**config.mk**
```make
export PLATFORM = asap7
export DESIGN_NAME = spi_initiator
export DESIGN_NICKNAME = d
export VERILOG_FILES = /design/src/rtl/spi_initiator.sv
export SDC_FILE = /design/constraint.sdc
export NUM_CORES = 1
export LEC_CHECK = 0
export ABC_AREA = 1
export ABC_CLOCK_PERIOD_IN_PS = 230
export BUFFER_PORTS_ARGS = -buffer_cell BUFx2_ASAP7_75t_R
export CORE_UTILIZATION = 40
export CORNER = TC
export CTS_CLUSTER_SIZE = 40
export DETAILED_ROUTE_END_ITERATION = 10
export SLEW_MARGIN = 20
export SYNTH_ARGS = -nofsm -noshare
export SYNTH_HDL_FRONTEND = slang
export SYNTH_SLANG_ARGS = --single-unit
```
**constraint.sdc**
```tcl
# times in ps, capacitances in fF
create_clock -name clk -period 230 [get_ports clk]
set_input_delay 11.5 -clock clk [delete_from_list [all_inputs] [get_ports clk]]
set_output_delay 11.5 -clock clk [all_outputs]
set_load 5 [all_outputs]
```
**src/rtl/spi_initiator.sv**
```systemverilog
// SPI mode-0 initiator: shifts a WIDTH-bit word out MSB-first on mosi and captures miso into rx_data.
// Define SPI_LOOPBACK_EN to sample the registered mosi instead of the miso pin (rx_data == tx_data).
module spi_initiator #(
    parameter int WIDTH   = 8,
    parameter int CLK_DIV = 2
) (
    input  logic             clk,
    input  logic             rst_n,
    input  logic             start,
    input  logic [WIDTH-1:0] tx_data,
    output logic             busy,
    output logic             done,
    output logic [WIDTH-1:0] rx_data,
    output logic             sclk,
    output logic             cs_n,
    output logic             mosi,
    input  logic             miso
);

    localparam int DIV_W = (CLK_DIV > 1) ? $clog2(CLK_DIV) : 1;
    localparam int BIT_W = $clog2(WIDTH);
    localparam logic [DIV_W-1:0] DIV_LAST = DIV_W'(CLK_DIV - 1);
    localparam logic [BIT_W-1:0] BIT_LAST = BIT_W'(WIDTH - 1);

    typedef enum logic [1:0] {
        ST_IDLE = 2'd0,
        ST_LOW  = 2'd1,
        ST_HIGH = 2'd2,
        ST_TAIL = 2'd3
    } state_t;

    state_t             state_q;
    logic [DIV_W-1:0]   div_cnt_q;
    logic [BIT_W-1:0]   bit_cnt_q;
    logic [WIDTH-1:0]   tx_sr_q;
    logic [WIDTH-1:0]   rx_sr_q;
    logic [WIDTH-1:0]   rx_data_q;
    logic               busy_q;
    logic               done_q;
    logic               sclk_q;
    logic               cs_n_q;
    logic               mosi_q;
    logic               sample_bit_s;

`ifdef SPI_LOOPBACK_EN
    logic unused_miso_s;
    assign unused_miso_s = miso;
    assign sample_bit_s  = mosi_q;
`else
    assign sample_bit_s  = miso;
`endif

    // Transfer sequencer: every pin output comes straight from a flop.
    always_ff @(posedge clk) begin
        if (!rst_n) begin
            state_q   <= ST_IDLE;
            div_cnt_q <= '0;
            bit_cnt_q <= '0;
            tx_sr_q   <= '0;
            rx_sr_q   <= '0;
            rx_data_q <= '0;
            busy_q    <= 1'b0;
            done_q    <= 1'b0;
            sclk_q    <= 1'b0;
            cs_n_q    <= 1'b1;
            mosi_q    <= 1'b0;
        end else begin
            done_q <= 1'b0;
            case (state_q)
                ST_IDLE: begin
                    if (start) begin
                        tx_sr_q   <= tx_data;
                        bit_cnt_q <= '0;
                        div_cnt_q <= '0;
                        cs_n_q    <= 1'b0;
                        busy_q    <= 1'b1;
                        mosi_q    <= tx_data[WIDTH-1];
                        sclk_q    <= 1'b0;
                        state_q   <= ST_LOW;
                    end else begin
                        state_q   <= ST_IDLE;
                    end
                end
                ST_LOW: begin
                    if (div_cnt_q == DIV_LAST) begin
                        div_cnt_q <= '0;
                        sclk_q    <= 1'b1;
                        rx_sr_q   <= {rx_sr_q[WIDTH-2:0], sample_bit_s};
                        state_q   <= ST_HIGH;
                    end else begin
                        div_cnt_q <= div_cnt_q + DIV_W'(1);
                    end
                end
                ST_HIGH: begin
                    if (div_cnt_q == DIV_LAST) begin
                        div_cnt_q <= '0;
                        sclk_q    <= 1'b0;
                        if (bit_cnt_q == BIT_LAST) begin
                            state_q <= ST_TAIL;
                        end else begin
                            // tx_sr_q[WIDTH-1] is the bit just sent; the next one sits below it.
                            tx_sr_q   <= {tx_sr_q[WIDTH-2:0], 1'b0};
                            mosi_q    <= tx_sr_q[WIDTH-2];
                            bit_cnt_q <= bit_cnt_q + BIT_W'(1);
                            state_q   <= ST_LOW;
                        end
                    end else begin
                        div_cnt_q <= div_cnt_q + DIV_W'(1);
                    end
                end
                ST_TAIL: begin
                    if (div_cnt_q == DIV_LAST) begin
                        div_cnt_q <= '0;
                        cs_n_q    <= 1'b1;
                        busy_q    <= 1'b0;
                        done_q    <= 1'b1;
                        rx_data_q <= rx_sr_q;
                        mosi_q    <= 1'b0;
                        state_q   <= ST_IDLE;
                    end else begin
                        div_cnt_q <= div_cnt_q + DIV_W'(1);
                    end
                end
                default: begin
                    state_q   <= ST_IDLE;
                    div_cnt_q <= '0;
                    bit_cnt_q <= '0;
                    busy_q    <= 1'b0;
                    sclk_q    <= 1'b0;
                    cs_n_q    <= 1'b1;
                    mosi_q    <= 1'b0;
                end
            endcase
        end
    end

    assign busy    = busy_q;
    assign done    = done_q;
    assign rx_data = rx_data_q;
    assign sclk    = sclk_q;
    assign cs_n    = cs_n_q;
    assign mosi    = mosi_q;

endmodule

```
# Word-level counts from Yosys, hierarchy flattened
# Index checks and enable logic that the tools add are counted.
[word_totals]
reg_bits = 34
in_bits = 12
output_inout_bits = 13
word_cells = 64
[classes]
add_sub_neg = 2
n_eq_ne = 9
muxes = 28
n_reduce_logical = 14
[op_table]
columns = ["op", "count"]
rows = [
  ["$mux 7", 3],
  ["$pmux 7 s2", 1],
  ["$mux 1", 10],
  ["$ne 2x2->1 const B", 5],
  ["$mux 3", 3],
  ["$mux 2", 4],
  ["$pmux 2 s4", 1],
  ["$reduce_and 4->1", 2],
  ["$pmux 1 s2", 3],
  ["$pmux 1 s3", 2],
  ["$pmux 3 s2", 1],
  ["$reduce_and 2->1", 3],
  ["$reduce_and 3->1", 2],
  ["$reduce_bool 3->1", 2],
  ["$reduce_and 5->1", 1],
  ["$eq 2x2->1 const B", 2],
  ["$reduce_bool 2->1", 2],
  ["$add 3x1->3 const B", 1],
  ["$eq 3x3->1 const B", 1],
  ["$reduce_or 3->1", 1],
  ["$eq 2x1->1 const B", 1],
  ["$logic_not 2->1", 1],
  ["$add 1x1->1 const B", 1],
]

# Logic depth before layout (Yosys ltp)
# Gate-level depths: netlist (run 1).
[logic_depth]
depth_word = 4
ltp_mapped = 9
mapped_depth_nobuf = 7

# Worst setup path after synthesis (run 1)
# OpenSTA, ideal clock, no wires.
[synth_timing]
kind = "reg2reg"
start = "register state_q[1]"
end = "register tx_sr_q[3]"
arrival_ps = 214.6
required_ps = 209.6
path_slack_ps = -5.0
path_stages_with_launch = 10
n_path_buf = 2
period_less_slack_ps = 235.0
path_cell_list = "DFFHQNx1 > BUFx6f > INVx5 > NAND2x2 > INVx4 > NAND2x2 > NAND2x2 > BUFx6f > AND2x4 > NOR2x2"
[synth_between]
elab_chain_cells = 3
[synth_rtl]
columns = ["item", "line", "source"]
rows = [
  ["start, declared", "32", "state_t state_q;"],
  ["start signal, assigned", "56", "state_q <= ST_IDLE;"],
  ["start signal, assigned", "79", "state_q <= ST_LOW;"],
  ["start signal, assigned", "81", "state_q <= ST_IDLE;"],
  ["$eq 2x2->1 / $logic_not 2->1 (equally long branches)", "69", "case (state_q)"],
  ["$ne 2x2->1 (no source line) / $reduce_bool 2->1 (equally long branches)", "n/a", ""],
  ["$reduce_and 4->1 (no source line)", "n/a", ""],
  ["end signal, assigned", "72", "tx_sr_q <= tx_data;"],
  ["end signal, assigned", "102", "tx_sr_q <= {tx_sr_q[WIDTH-2:0], 1'b0};"],
  ["end, declared", "35", "logic [WIDTH-1:0] tx_sr_q;"],
]
# Several ways; a longest one is shown, not always the timed one.
# A chain may end at the register's enable or synchronous reset.

# Worst setup path in the final report (run 1)
[layout_timing]
start = "register state_q[1]"
end = "register tx_sr_q[6]"
# Same word-level chain as after synthesis.

==> PnR_summary.wiki, run 1 <==
{| class="wikitable"
! Metric !! Value
|-
| Remaining Overflow, GRT || 0
|-
| Worst hold margin || 4.189 ps
|-
| ANT nets after route || 0
|-
| Comb pwr share || 18.7%
|-
| Number of placed I/O pins || 25
|-
| Fraction of synthesized cell area taken by the top area cell type || 41.79%
|-
| Terminating pin of the worst hold path || state_q[0]
|-
| Iteration-0 DRC count of the detailed router || 8
|-
| Clock slew at reported path FFs || 32 ps
|-
| Total Power || 379.1 uW
|-
| Post-synth design cell area || 23.72 um2
|-
| Peak supply drop || 3.049 mV
|-
| CTS tree || done
|-
| Layout Area Growth over Synthesis || 22.99%
|-
| Hold crit path type || in2reg
|-
| Power Internal || 276.0 uW
|-
| Fmax || 4.552 GHz
|-
| Setup repair bufs after CTS || 0
|-
| Register bit total from synthesis || 34
|-
| Vias post-DR || 1,526
|-
| Dominant register cell in the synthesized netlist || DFFHQNx1_ASAP7_75t_R
|-
| Number of unique standard cell types used by synthesis || 24
|-
| Relative contribution of sequential cells to total power || 50.6%
|-
| Die Span Y || 9.700 um
|-
| # clock sinks || 34
|-
| Largest net degree at the start of global routing || 17
|-
| Via-to-Cell Ratio || 5.411
|-
| Vias in the first global route || 1,526
|-
| Fin worst setup slack || 10.31 ps
|-
| Count leader, synth || DFFHQNx1_ASAP7_75t_R
|-
| DRC violation count after routing || 0
|-
| Count of TritonRoute iterations in the first routing pass || 2
|-
| Depth of the worst register-to-register path || 7
|-
| First-pass GRT wire length || 670 um
|-
| Pwr per Cell Area || 13,000 nW/um2
|-
| MaxCap Viol Count || 0
|-
| Net count, final || 238
|-
| Slew of the pin with the lowest slew margin || 65.44 ps
|-
| Number of cells produced by synthesis || 180
|-
| Kind of cell with the highest combined delay on the critical path || flip-flops
|-
| Final Max Tran Viols || 0
|-
| Routed wirelength normalized by instance count || 1.358 um
|-
| Crit-path max cell delay || 79 ps
|-
| Initial standard-cell utilization of the core || 40.92%
|-
| Switching portion of total power || 27.21%
|-
| Most common cell on crit path || NAND2x2_ASAP7_75t_R
|-
| Critical-path cell with the highest stage delay || DFFHQNx2_ASAP7_75t_R
|-
| Area of the core || 57.97 um2
|-
| Sequential share of the synthesized area || 41.79%
|-
| Weighted congestion reported at the end of routability-driven placement || 0.4935
|-
| Total count of hold-check failures in the final report || 0
|-
| Async SR Flop Fraction || 0%
|-
| Setup total negative slack || 0 ps
|-
| Number of antenna repair diodes || 0
|-
| Unrepaired setup endpoints after global routing || false
|-
| Routed Wire Length || 383 um
|-
| Crit start category || flip-flop
|-
| Pre-CTS setup slack || 4.239 ps
|-
| Post-Syn Nets || 192
|-
| Buffers added on ports || 24
|-
| Half-perimeter wire length after placement || 304.6 um
|-
| Clock tree root buffer cell || BUFx2_ASAP7_75t_R
|-
| Buffer and inverter count on the worst path || 2
|-
| Clk network pwr share || 30.7%
|-
| Layout cell share with drive strength beyond 1 || 34.51%
|-
| Tcrit/Tclk final || 95.52%
|-
| Leading post-synthesis cells by cell area || DFFHQNx1_ASAP7_75t_R (42%), OAI21x1_ASAP7_75t_R (8.4%), AOI21x1_ASAP7_75t_R (6.9%)
|-
| Switching power || 103.2 uW
|-
| CP Cell Sequence || INVx5, NAND2x2, INVx4, NAND2x2, NAND2x2, OAI21x1, NOR2x2
|-
| Yosys top cell by area || DFFHQNx1_ASAP7_75t_R
|-
| Normalized max-slew margin || 79.55%
|-
| Most instantiated cells after synthesis || DFFHQNx1_ASAP7_75t_R (34), INVx1_ASAP7_75t_R (31), OAI21x1_ASAP7_75t_R (17)
|-
| Hold path depth || 3
|-
| Worst path required time || 269 ps
|-
| Worst reg2reg endpoint || tx_sr_q[6]
|-
| Global-route total usage across every layer || 5.370%
|-
| Reg2Reg Setup Slack || 10 ps
|-
| Static Leak || 25.04 nW
|-
| Data arrival at the endpoint of the critical path || 259 ps
|-
| Die outline area || 94.09 um2
|-
| Bufs on Longest Clock Path || 2
|-
| Clock skew after layout || 3.918 ps
|-
| # setup viols final || 0
|-
| Time the worst path needs with I/O delays and setup || 219.7 ps
|-
| Number of buffers created by CTS || 5
|-
| Chip Width || 9.700 um
|-
| RR Startpoint || state_q[1]
|-
| Critical-path maximum fanout || 13
|-
| Number of warning messages in the yosys log || 1
|-
| Worst-skew pair later-pin latency || 51 ps
|-
| Average size of a mapped cell || 0.1318 um2
|-
| Final design utilization || 50.33%
|-
| Outcome || finished clean
|-
| WS Path Type || reg2reg
|-
| Crit end category || flip-flop
|-
| Startpoint of the most critical hold path || rst_n
|-
| # H-tree levels || 2
|-
| Number of placement rows || 28
|}
==> kinds of logic after synthesis <==
| family | after synthesis | synth area share, % |
|---|---|---|
| AO/OA/AOI/OAI | 57 | 27.17 |
| AND/OR/NAND/NOR | 47 | 21.08 |
| buffers and inverters | 42 | 9.957 |
| flip-flops | 34 | 41.79 |
==> registers in the layout, summed over array words and instances, names as in the netlist, 2 cells and up <==
signal,cells
rx_data,8
bit_cnt_q,3
tx_sr_q,7
state_q,2
rx_sr_q,8
==> routing by layer <==
layer  wire (um)  vias up  GRT usage [%]
M1             -      665              -
M2           163      802          11.68
M3           186       45          10.38
M4            23       14          2.573
M5            10        0          1.583
M6             0        0              0
M7             0        -              0
==> power groups by stage <==
| stage | registers [mW] | logic [mW] | clock network, mW |
|---|---|---|---|
| after CTS | 0.192 | 0.0707 | 0.118 |
| after global placement | 0.199 | 0.0672 | 0 |
| after floorplan | 0.198 | 0.0572 | 0 |
| after global routing | 0.192 | 0.0743 | 0.124 |
| final | 0.192 | 0.0709 | 0.116 |
| after detailed placement | 0.199 | 0.0681 | 0 |
==> final cells by class <==
cell class	instances	area, um2
fill	292	28.80
multi-input combinational	104	11.45
sequential	34	9.929
timing repair buffer	47	3.776
tap	56	1.633
inverter	34	1.618
clock buffer	7	0.7727
==> cell usage in the layout, fill, tap and decap left out, drive strengths merged <==
cell type	count
AO22	9
INV	34
AND4	1
AND2	7
AOI211	1
BUF	54
AO21	11
AND3	4
OA21	5
NAND3	3
OAI21	17
AOI21	14
DFFHQN	34
NOR2	16
NOR3	1
NAND2	15
==> worst register-to-register path, delay by kind of cell, from the launching register on <==
family | cells | stage delay (ps)
DFF | 1 | 79
and+or+nand+nor | 4 | 75
buffers and inverters | 2 | 29
AOI/OAI and AO/OA | 1 | 26
==> worst max path at each step <==
stage / startpoint / endpoint / slack [ps] / cells past startpoint
2_1_floorplan: state_q[1] / tx_sr_q[3] / -5 / 9
3_3_place_gp: div_cnt_q / tx_sr_q[3] / 10 / 6
3_5_place_dp: state_q[1] / tx_sr_q[1] / 4 / 7
4_1_cts: state_q[1] / tx_sr_q[5] / 4 / 7
5_1_grt: state_q[1] / tx_sr_q[4] / 2 / 7
6_report: state_q[1] / tx_sr_q[6] / 10 / 7
==> timing repair <==
item                                    4_1_cts  5_1_grt
endpoints found under the hold margin         9        2
hold buffers                                  9        2
endpoints found under the setup margin        0        6
gates resized for setup                       0        3
==> metrics by stage <==
stage	cells	cell area, um2
CTS	280	28.94
floorplan	180	23.72
detailed placement	264	27.51
finish	282	29.17
global placement	264	27.51
global route	282	29.17
No activity file was read; power rests on OpenSTA's default activity.
==> run 2, diff against run 1 <==
--- a/config.mk
+++ b/config.mk
@@ -6,12 +6,11 @@
 export NUM_CORES = 1
 export LEC_CHECK = 0
 export ABC_AREA = 1
-export ABC_CLOCK_PERIOD_IN_PS = 230
-export BUFFER_PORTS_ARGS = -buffer_cell BUFx2_ASAP7_75t_R
-export CORE_UTILIZATION = 40
+export CORE_UTILIZATION = 42
 export CORNER = TC
 export CTS_CLUSTER_SIZE = 40
 export DETAILED_ROUTE_END_ITERATION = 10
+export DONT_BUFFER_PORTS = 1
 export SLEW_MARGIN = 20
 export SYNTH_ARGS = -nofsm -noshare
 export SYNTH_HDL_FRONTEND = slang
==> run 2 against run 1 <==
Critical path depth shrank 3. Largest cell class unchanged. Sequential share of layout area up 1.0 points. Final cell count shrank 5.3%.
==> PnR_summary.wiki, run 2 (synthesis gave the netlist of run 1 again) <==
{| class="wikitable"
! Metric !! Value
|-
| Depth of the worst register-to-register path || 4 (-3)
|-
| Iteration-0 DRC count of the detailed router || 11 (+3)
|-
| Layout Area Growth over Synthesis || 19.48%
|-
| Tcrit/Tclk final || 96.66% (+1.1 points)
|-
| Final Max Tran Viols || 0 (unchanged)
|-
| Crit end category || flip-flop
|-
| Net count, final || 224 (-5.9%)
|-
| Peak supply drop || 2.803 mV (-8.1%)
|-
| Unrepaired setup endpoints after global routing || false
|-
| Static Leak || 23.64 nW (-5.6%)
|-
| Hold path depth || 5 (+2)
|-
| Setup total negative slack || 0 ps (unchanged)
|-
| Routed Wire Length || 373 um (-2.6%)
|-
| Pwr per Cell Area || 14,540 nW/um2 (+12%)
|-
| Chip Width || 9.515 um (-1.9%)
|-
| Critical-path maximum fanout || 8 (-5)
|-
| Worst-skew pair later-pin latency || 52 ps (+2 ps)
|-
| Via-to-Cell Ratio || 5.637 (+4.2%)
|-
| CTS tree || done
|-
| Normalized max-slew margin || 77.51% (-2.0 points)
|-
| Global-route total usage across every layer || 5.642% (+0.27 points)
|-
| Relative contribution of sequential cells to total power || 46.7% (-3.9 points)
|-
| # H-tree levels || 2 (unchanged)
|-
| Layout cell share with drive strength beyond 1 || 30.52% (-4.0 points)
|-
| Largest net degree at the start of global routing || 17 (unchanged)
|-
| Number of antenna repair diodes || 0 (unchanged)
|-
| Area of the core || 54.33 um2 (-6.3%)
|-
| Total Power || 412.2 uW (+8.7%)
|-
| Fmax || 4.498 GHz (-1.2%)
|-
| Worst reg2reg endpoint || rx_sr_q[0]
|-
| Outcome || finished clean
|-
| RR Startpoint || state_q[0]
|-
| Switching portion of total power || 25.77% (-1.4 points)
|-
| # setup viols final || 0 (unchanged)
|-
| Die outline area || 90.54 um2 (-3.8%)
|-
| Total count of hold-check failures in the final report || 0 (unchanged)
|-
| Startpoint of the most critical hold path || tx_data[7]
|-
| Terminating pin of the worst hold path || mosi
|-
| Die Span Y || 9.515 um (-1.9%)
|-
| ANT nets after route || 0 (unchanged)
|-
| Worst path required time || 281 ps (+12 ps)
|-
| Crit start category || flip-flop
|-
| Power Internal || 306.0 uW (+11%)
|-
| # clock sinks || 34 (unchanged)
|-
| Bufs on Longest Clock Path || 2 (unchanged)
|-
| Clock slew at reported path FFs || 34 ps (+2 ps)
|-
| Most frequent standard cell in the layout excluding fill and tap cells || DFFHQNx1_ASAP7_75t_R
|-
| Reg2Reg Setup Slack || 8 ps (-3 ps)
|-
| Half-perimeter wire length after placement || 283.9 um (-6.8%)
|-
| Clock skew after layout || 4.323 ps (+0.4053 ps)
|-
| Total area of sequential cells || 9.944 um2 (+0.15%)
|-
| Slew of the pin with the lowest slew margin || 71.95 ps (+6.510 ps)
|-
| Number of buffers created by CTS || 5 (unchanged)
|-
| Clk network pwr share || 37.0% (+6.3 points)
|-
| Highest-count cells in the layout ignoring fill and taps || DFFHQNx1_ASAP7_75t_R (32), INVx1_ASAP7_75t_R (30), BUFx2_ASAP7_75t_R (26)
|-
| Buffers added on ports || 0 (-100%)
|-
| WS Path Type || reg2reg
|-
| Vias in the first global route || 1,519 (-0.46%)
|-
| MaxCap Viol Count || 0 (unchanged)
|-
| Number of placed I/O pins || 25 (unchanged)
|-
| Clock tree root buffer cell || BUFx2_ASAP7_75t_R
|-
| Switching power || 106.2 uW (+3.0%)
|-
| Count of TritonRoute iterations in the first routing pass || 2 (unchanged)
|-
| Remaining Overflow, GRT || 0 (unchanged)
|-
| Routed wirelength normalized by instance count || 1.397 um (+2.9%)
|-
| First-pass GRT wire length || 645 um (-3.7%)
|-
| Final design utilization || 52.17% (+1.8 points)
|-
| Vias post-DR || 1,505 (-1.4%)
|-
| Weighted congestion reported at the end of routability-driven placement || 0.4899 (-0.73%)
|-
| Data arrival at the endpoint of the critical path || 273 ps (+14 ps)
|-
| DRC violation count after routing || 0 (unchanged)
|-
| Fillers || 297 (+1.7%)
|-
| Initial standard-cell utilization of the core || 43.67% (+2.7 points)
|-
| Time the worst path needs with I/O delays and setup || 222.3 ps (+2.626 ps)
|-
| Comb pwr share || 16.3% (-2.4 points)
|-
| Number of placement rows || 27 (-3.6%)
|-
| Worst hold margin || 2.010 ps (-2.179 ps)
|-
| Hold crit path type || in2reg
|-
| Combined area of the multi-input logic cells || 11.53 um2 (+0.76%)
|}
-- run 2: cell count changes in the layout (fill, tap and decap cells not counted) --
cell                  change
DFFHQNx1_ASAP7_75t_R      -1
BUFx6f_ASAP7_75t_R        -2
BUFx4f_ASAP7_75t_R        +1
BUFx24_ASAP7_75t_R        +1
BUFx3_ASAP7_75t_R         +1
BUFx2_ASAP7_75t_R        -14
BUFx10_ASAP7_75t_R        -1
NAND2x1_ASAP7_75t_R       +1
DFFHQNx2_ASAP7_75t_R      +1
-- run 2: power by group through the flow --
| stage | Sequential (mW) | Clock [mW] | Combinational [mW] |
|---|---|---|---|
| 2_1_floorplan | 0.198 | 0 | 0.0572 |
| 5_1_grt | 0.193 | 0.159 | 0.0706 |
| 4_1_cts | 0.192 | 0.154 | 0.0665 |
| 6_report | 0.193 | 0.152 | 0.0672 |
| 3_3_place_gp | 0.200 | 0 | 0.0577 |
| 3_5_place_dp | 0.200 | 0 | 0.0584 |
-- run 2: worst max path at each step --
stage | slack, ps | from | cells past startpoint | end
2_1_floorplan | -5 | state_q[1] | 9 | tx_sr_q[3]
3_3_place_gp | 5 | div_cnt_q | 6 | tx_sr_q[3]
3_5_place_dp | 3 | div_cnt_q | 6 | tx_sr_q[3]
4_1_cts | 0.09 | div_cnt_q | 6 | tx_sr_q[4]
5_1_grt | 1 | state_q[0] | 4 | rx_sr_q[2]
6_report | 8 | state_q[0] | 4 | rx_sr_q[0]
-- run 2: metrics by stage --
stage / cell area [um2] / instances / setup WS [ps]
floorplan: 23.72 / 180 / -5.009
global placement: 25.47 / 236 / 5.184
detailed placement: 25.47 / 236 / 2.617
CTS: 28.12 / 265 / 0.09134
global route: 28.34 / 267 / 1.001
finish: 28.34 / 267 / 7.682
-- run 2: critical path, cell delays in order, from the launching register on --
cell,delay (ps)
DFFHQNx2_ASAP7_75t_R,79
INVx1_ASAP7_75t_R,27
AND3x1_ASAP7_75t_R,49
INVx2_ASAP7_75t_R,32
OA21x2_ASAP7_75t_R,32
-- run 2: metal layers --
metal  vias up  GRT usage, %  wire length, um
M1         639             -                -
M2         805         11.29              147
M3          46         11.42              181
M4          15         3.032               28
M5           0         1.775               15
M6           0             0                0
M7           -             0                0
-- run 2: repair_timing --
item                       4_1_cts  5_1_grt
setup endpoints to repair        0       16
hold buffers                    21        0
hold endpoints to repair        29        0
gates resized for setup          0        3
setup buffers                    0        1
-- run 2: area by class of cell --
class	count	share of cell area, %
repair buffers	32	9.002
clock buffers	8	3.961
well taps	54	5.556
flip-flops and latches	34	35.08
multi-input cells	105	40.69
inverters	34	5.710
==> run 3, diff against run 2 <==
--- a/config.mk
+++ b/config.mk
@@ -11,6 +11,7 @@
 export CTS_CLUSTER_SIZE = 40
 export DETAILED_ROUTE_END_ITERATION = 10
 export DONT_BUFFER_PORTS = 1
+export GPL_TIMING_DRIVEN = 0
 export SLEW_MARGIN = 20
 export SYNTH_ARGS = -nofsm -noshare
 export SYNTH_HDL_FRONTEND = slang
==> constraint.sdc (replaced) <==
# times in ps, capacitances in fF
create_clock -name clk -period 210 [get_ports clk]
set_input_delay 10.5 -clock clk [delete_from_list [all_inputs] [get_ports clk]]
set_output_delay 10.5 -clock clk [all_outputs]
set_load 5 [all_outputs]
==> run 3 against run 2 <==
The run now ends with setup timing unresolved. Power grew 14%. Clock skew grew 0.44 ps. Count of clock-buffer cells in the layout is the same. Hold slack lost 0.43 ps. First-iteration DRC count shrank 36%. Global-route usage grew 0.53 points. Final cell count grew 7.5%.
==> PnR_summary.wiki, run 3 (synthesis gave the netlist of run 1 again) <==
{| class="wikitable"
! Metric !! Value
|-
| Area post-placement || 25.33 um2 (-0.57%)
|-
| Area of the core || 54.33 um2 (unchanged)
|-
| Clock slew at reported path FFs || 35 ps (about the same)
|-
| Time the worst path needs with I/O delays and setup || 213.6 ps (-8.697 ps)
|-
| # H-tree levels || 2 (unchanged)
|-
| Routed Wire Length || 424 um (+14%)
|-
| Crit-path max cell delay || 59 ps (-20 ps)
|-
| Initial standard-cell utilization of the core || 43.67% (unchanged)
|-
| # clock sinks || 34 (unchanged)
|-
| CP Cell Sequence || BUFx6f, INVx5, OAI21x1, NOR2x2, NAND2x2, BUFx4f, OAI21x1, NOR2x2
|-
| Number of placed I/O pins || 25 (unchanged)
|-
| Fin worst setup slack || -3.622 ps (-11.30 ps)
|-
| Via-to-Cell Ratio || 5.753 (+2.1%)
|-
| Number of placement rows || 27 (unchanged)
|-
| Highest-count cells in the layout ignoring fill and taps || DFFHQNx1_ASAP7_75t_R (34), BUFx2_ASAP7_75t_R (33), INVx1_ASAP7_75t_R (29)
|-
| Routed length on M3 || 206 um (+14%)
|-
| Total count of hold-check failures in the final report || 0 (unchanged)
|-
| Net count, final || 244 (+8.9%)
|-
| ANT nets after route || 0 (unchanged)
|-
| Chip Width || 9.515 um (unchanged)
|-
| Static Leak || 28.26 nW (+20%)
|-
| Buffers added on ports || 0 (unchanged)
|-
| Normalized max-slew margin || 80.19% (+2.7 points)
|-
| # setup viols final || 7 (+7)
|-
| Fillers || 293 (-1.3%)
|-
| Bufs on Longest Clock Path || 2 (unchanged)
|-
| Number of antenna repair diodes || 0 (unchanged)
|-
| Final Cell Area || 30.78 um2 (+8.6%)
|-
| Layout Area Growth over Synthesis || 29.75%
|-
| Combined area of the multi-input logic cells || 11.74 um2 (+1.8%)
|-
| Weighted congestion reported at the end of routability-driven placement || 0.4879 (-0.41%)
|-
| Half-perimeter wire length after placement || 284 um (about the same)
|-
| Die outline area || 90.54 um2 (unchanged)
|-
| Routed wirelength normalized by instance count || 1.477 um (+5.8%)
|-
| M2 wire length || 169 um (+15%)
|-
| Most frequent standard cell in the layout excluding fill and tap cells || DFFHQNx1_ASAP7_75t_R
|-
| Worst-skew pair later-pin latency || 53 ps (about the same)
|-
| Iteration-0 DRC count of the detailed router || 7 (-4)
|-
| Unrepaired setup endpoints after global routing || true
|-
| Data arrival at the endpoint of the critical path || 254 ps (-19 ps)
|-
| Worst path required time || 250 ps (-31 ps)
|-
| Outcome || finished, violations left
|-
| Worst hold margin || 1.583 ps (-0.4270 ps)
|-
| Hold crit path type || in2reg
|-
| Total area of sequential cells || 9.914 um2 (-0.29%)
|-
| Pwr per Cell Area || 15,240 nW/um2 (+4.8%)
|-
| Global-route total usage across every layer || 6.177% (+0.53 points)
|-
| Clock tree root buffer cell || BUFx2_ASAP7_75t_R
|-
| DRC violation count after routing || 0 (unchanged)
|-
| MaxCap Viol Count || 0 (unchanged)
|-
| Tcrit/Tclk final || 101.7% (+5.1 points)
|-
| Peak supply drop || 3.451 mV (+23%)
|-
| Layout cell share with drive strength beyond 1 || 37.77% (+7.3 points)
|-
| WS Path Type || reg2reg
|-
| Remaining Overflow, GRT || 0 (unchanged)
|-
| Count of TritonRoute iterations in the first routing pass || 2 (unchanged)
|-
| Crit start category || flip-flop
|-
| Clock skew after layout || 4.760 ps (+0.4370 ps)
|-
| Largest net degree at the start of global routing || 12 (-5)
|-
| Die Span Y || 9.515 um (unchanged)
|-
| First-pass GRT wire length || 703 um (+9.0%)
|-
| CTS tree || done
|-
| WL M4 || 33 um (+18%)
|-
| Number of buffers created by CTS || 5 (unchanged)
|-
| Critical-path maximum fanout || 5 (-3)
|-
| Violated checks || setup timing
|-
| Final Max Tran Viols || 0 (unchanged)
|-
| Fmax || 4.681 GHz (+4.1%)
|-
| Vias post-DR || 1,651 (+9.7%)
|-
| Slew of the pin with the lowest slew margin || 63.38 ps (-8.573 ps)
|-
| Critical-path cell with the highest stage delay || DFFHQNx1_ASAP7_75t_R
|-
| Vias in the first global route || 1,633 (+7.5%)
|-
| Crit end category || flip-flop
|}
-- run 3: cell types whose count changed in the layout (fill, tap and decap cells not counted), sizes merged --
| cell | previous run | this run |
|---|---|---|
| BUF | 40 | 61 |
| NAND2 | 16 | 15 |
-- run 3: final cells by class --
cell class                      instances  share of cell area, %
Multi-Input combinational cell        104                  38.13
Sequential cell                        34                  32.21
Timing Repair Buffer                   45                  12.41
Inverter                               34                  5.353
Tap cell                               54                  5.116
Clock buffer                            8                  3.648
Buffer                                  8                  3.126
-- run 3: report_power, final --
group / internal, mW / switching (mW)
registers: 0.203 / 0.00663
clock network: 0.0998 / 0.0686
logic: 0.0447 / 0.0464
total: 0.347 / 0.122
-- run 3: metal layers --
layer / GRT usage (%) / part of all wire, % / vias to the layer above
M5: 1.967 / 3.3 / 0
M2: 12.55 / 40 / 896
M7: 0 / 0 / -
M3: 12.74 / 49 / 62
M1: - / - / 678
M6: 0 / 0 / 0
M4: 2.802 / 7.8 / 15
-- run 3: repair_timing --
item	CTS	global route
pin swaps	6	3
setup buffers	12	5
setup endpoints to repair	18	20
hold buffers	26	0
gates resized for setup	10	8
hold endpoints to repair	19	0
gates cloned	1	1
-- run 3: path summary, 6_finish.rpt --
path | start | endpoint | slack (ps) | cells past startpoint
setup / recovery | state_q[1] | tx_sr_q[6] | -4 | 8
hold / removal | start | cs_n | 2 | 4
setup reg to reg | state_q[1] | tx_sr_q[6] | -4 | 8
hold reg to reg | rx_sr_q[7] | rx_sr_q[7] | 51 | 1
-- run 3: worst max-delay path: cells and delay by family, from the launching register on --
kind	cells	cell delay, ps
buffers and inverters	3	56
AOI/OAI and AO/OA	2	32
and+or+nand+nor	3	51
DFF	1	59
-- run 3: per-stage QoR --
stage | worst slack (ps) | power, mW | TNS (ps) | util (%) | cells
6_report | -3.622 | 0.4691 | -17.19 | 56.66 | 287
2_1_floorplan | -25.01 | 0.2800 | -115.8 | - | 180
3_5_place_dp | -40.21 | 0.2855 | -256.8 | 46.62 | 234
3_3_place_gp | -39.45 | 0.2846 | -241.9 | 46.62 | 234
5_1_grt | -9.556 | 0.4798 | -59.26 | 56.66 | 287
4_1_cts | -2.658 | 0.4625 | -6.192 | 54.91 | 281
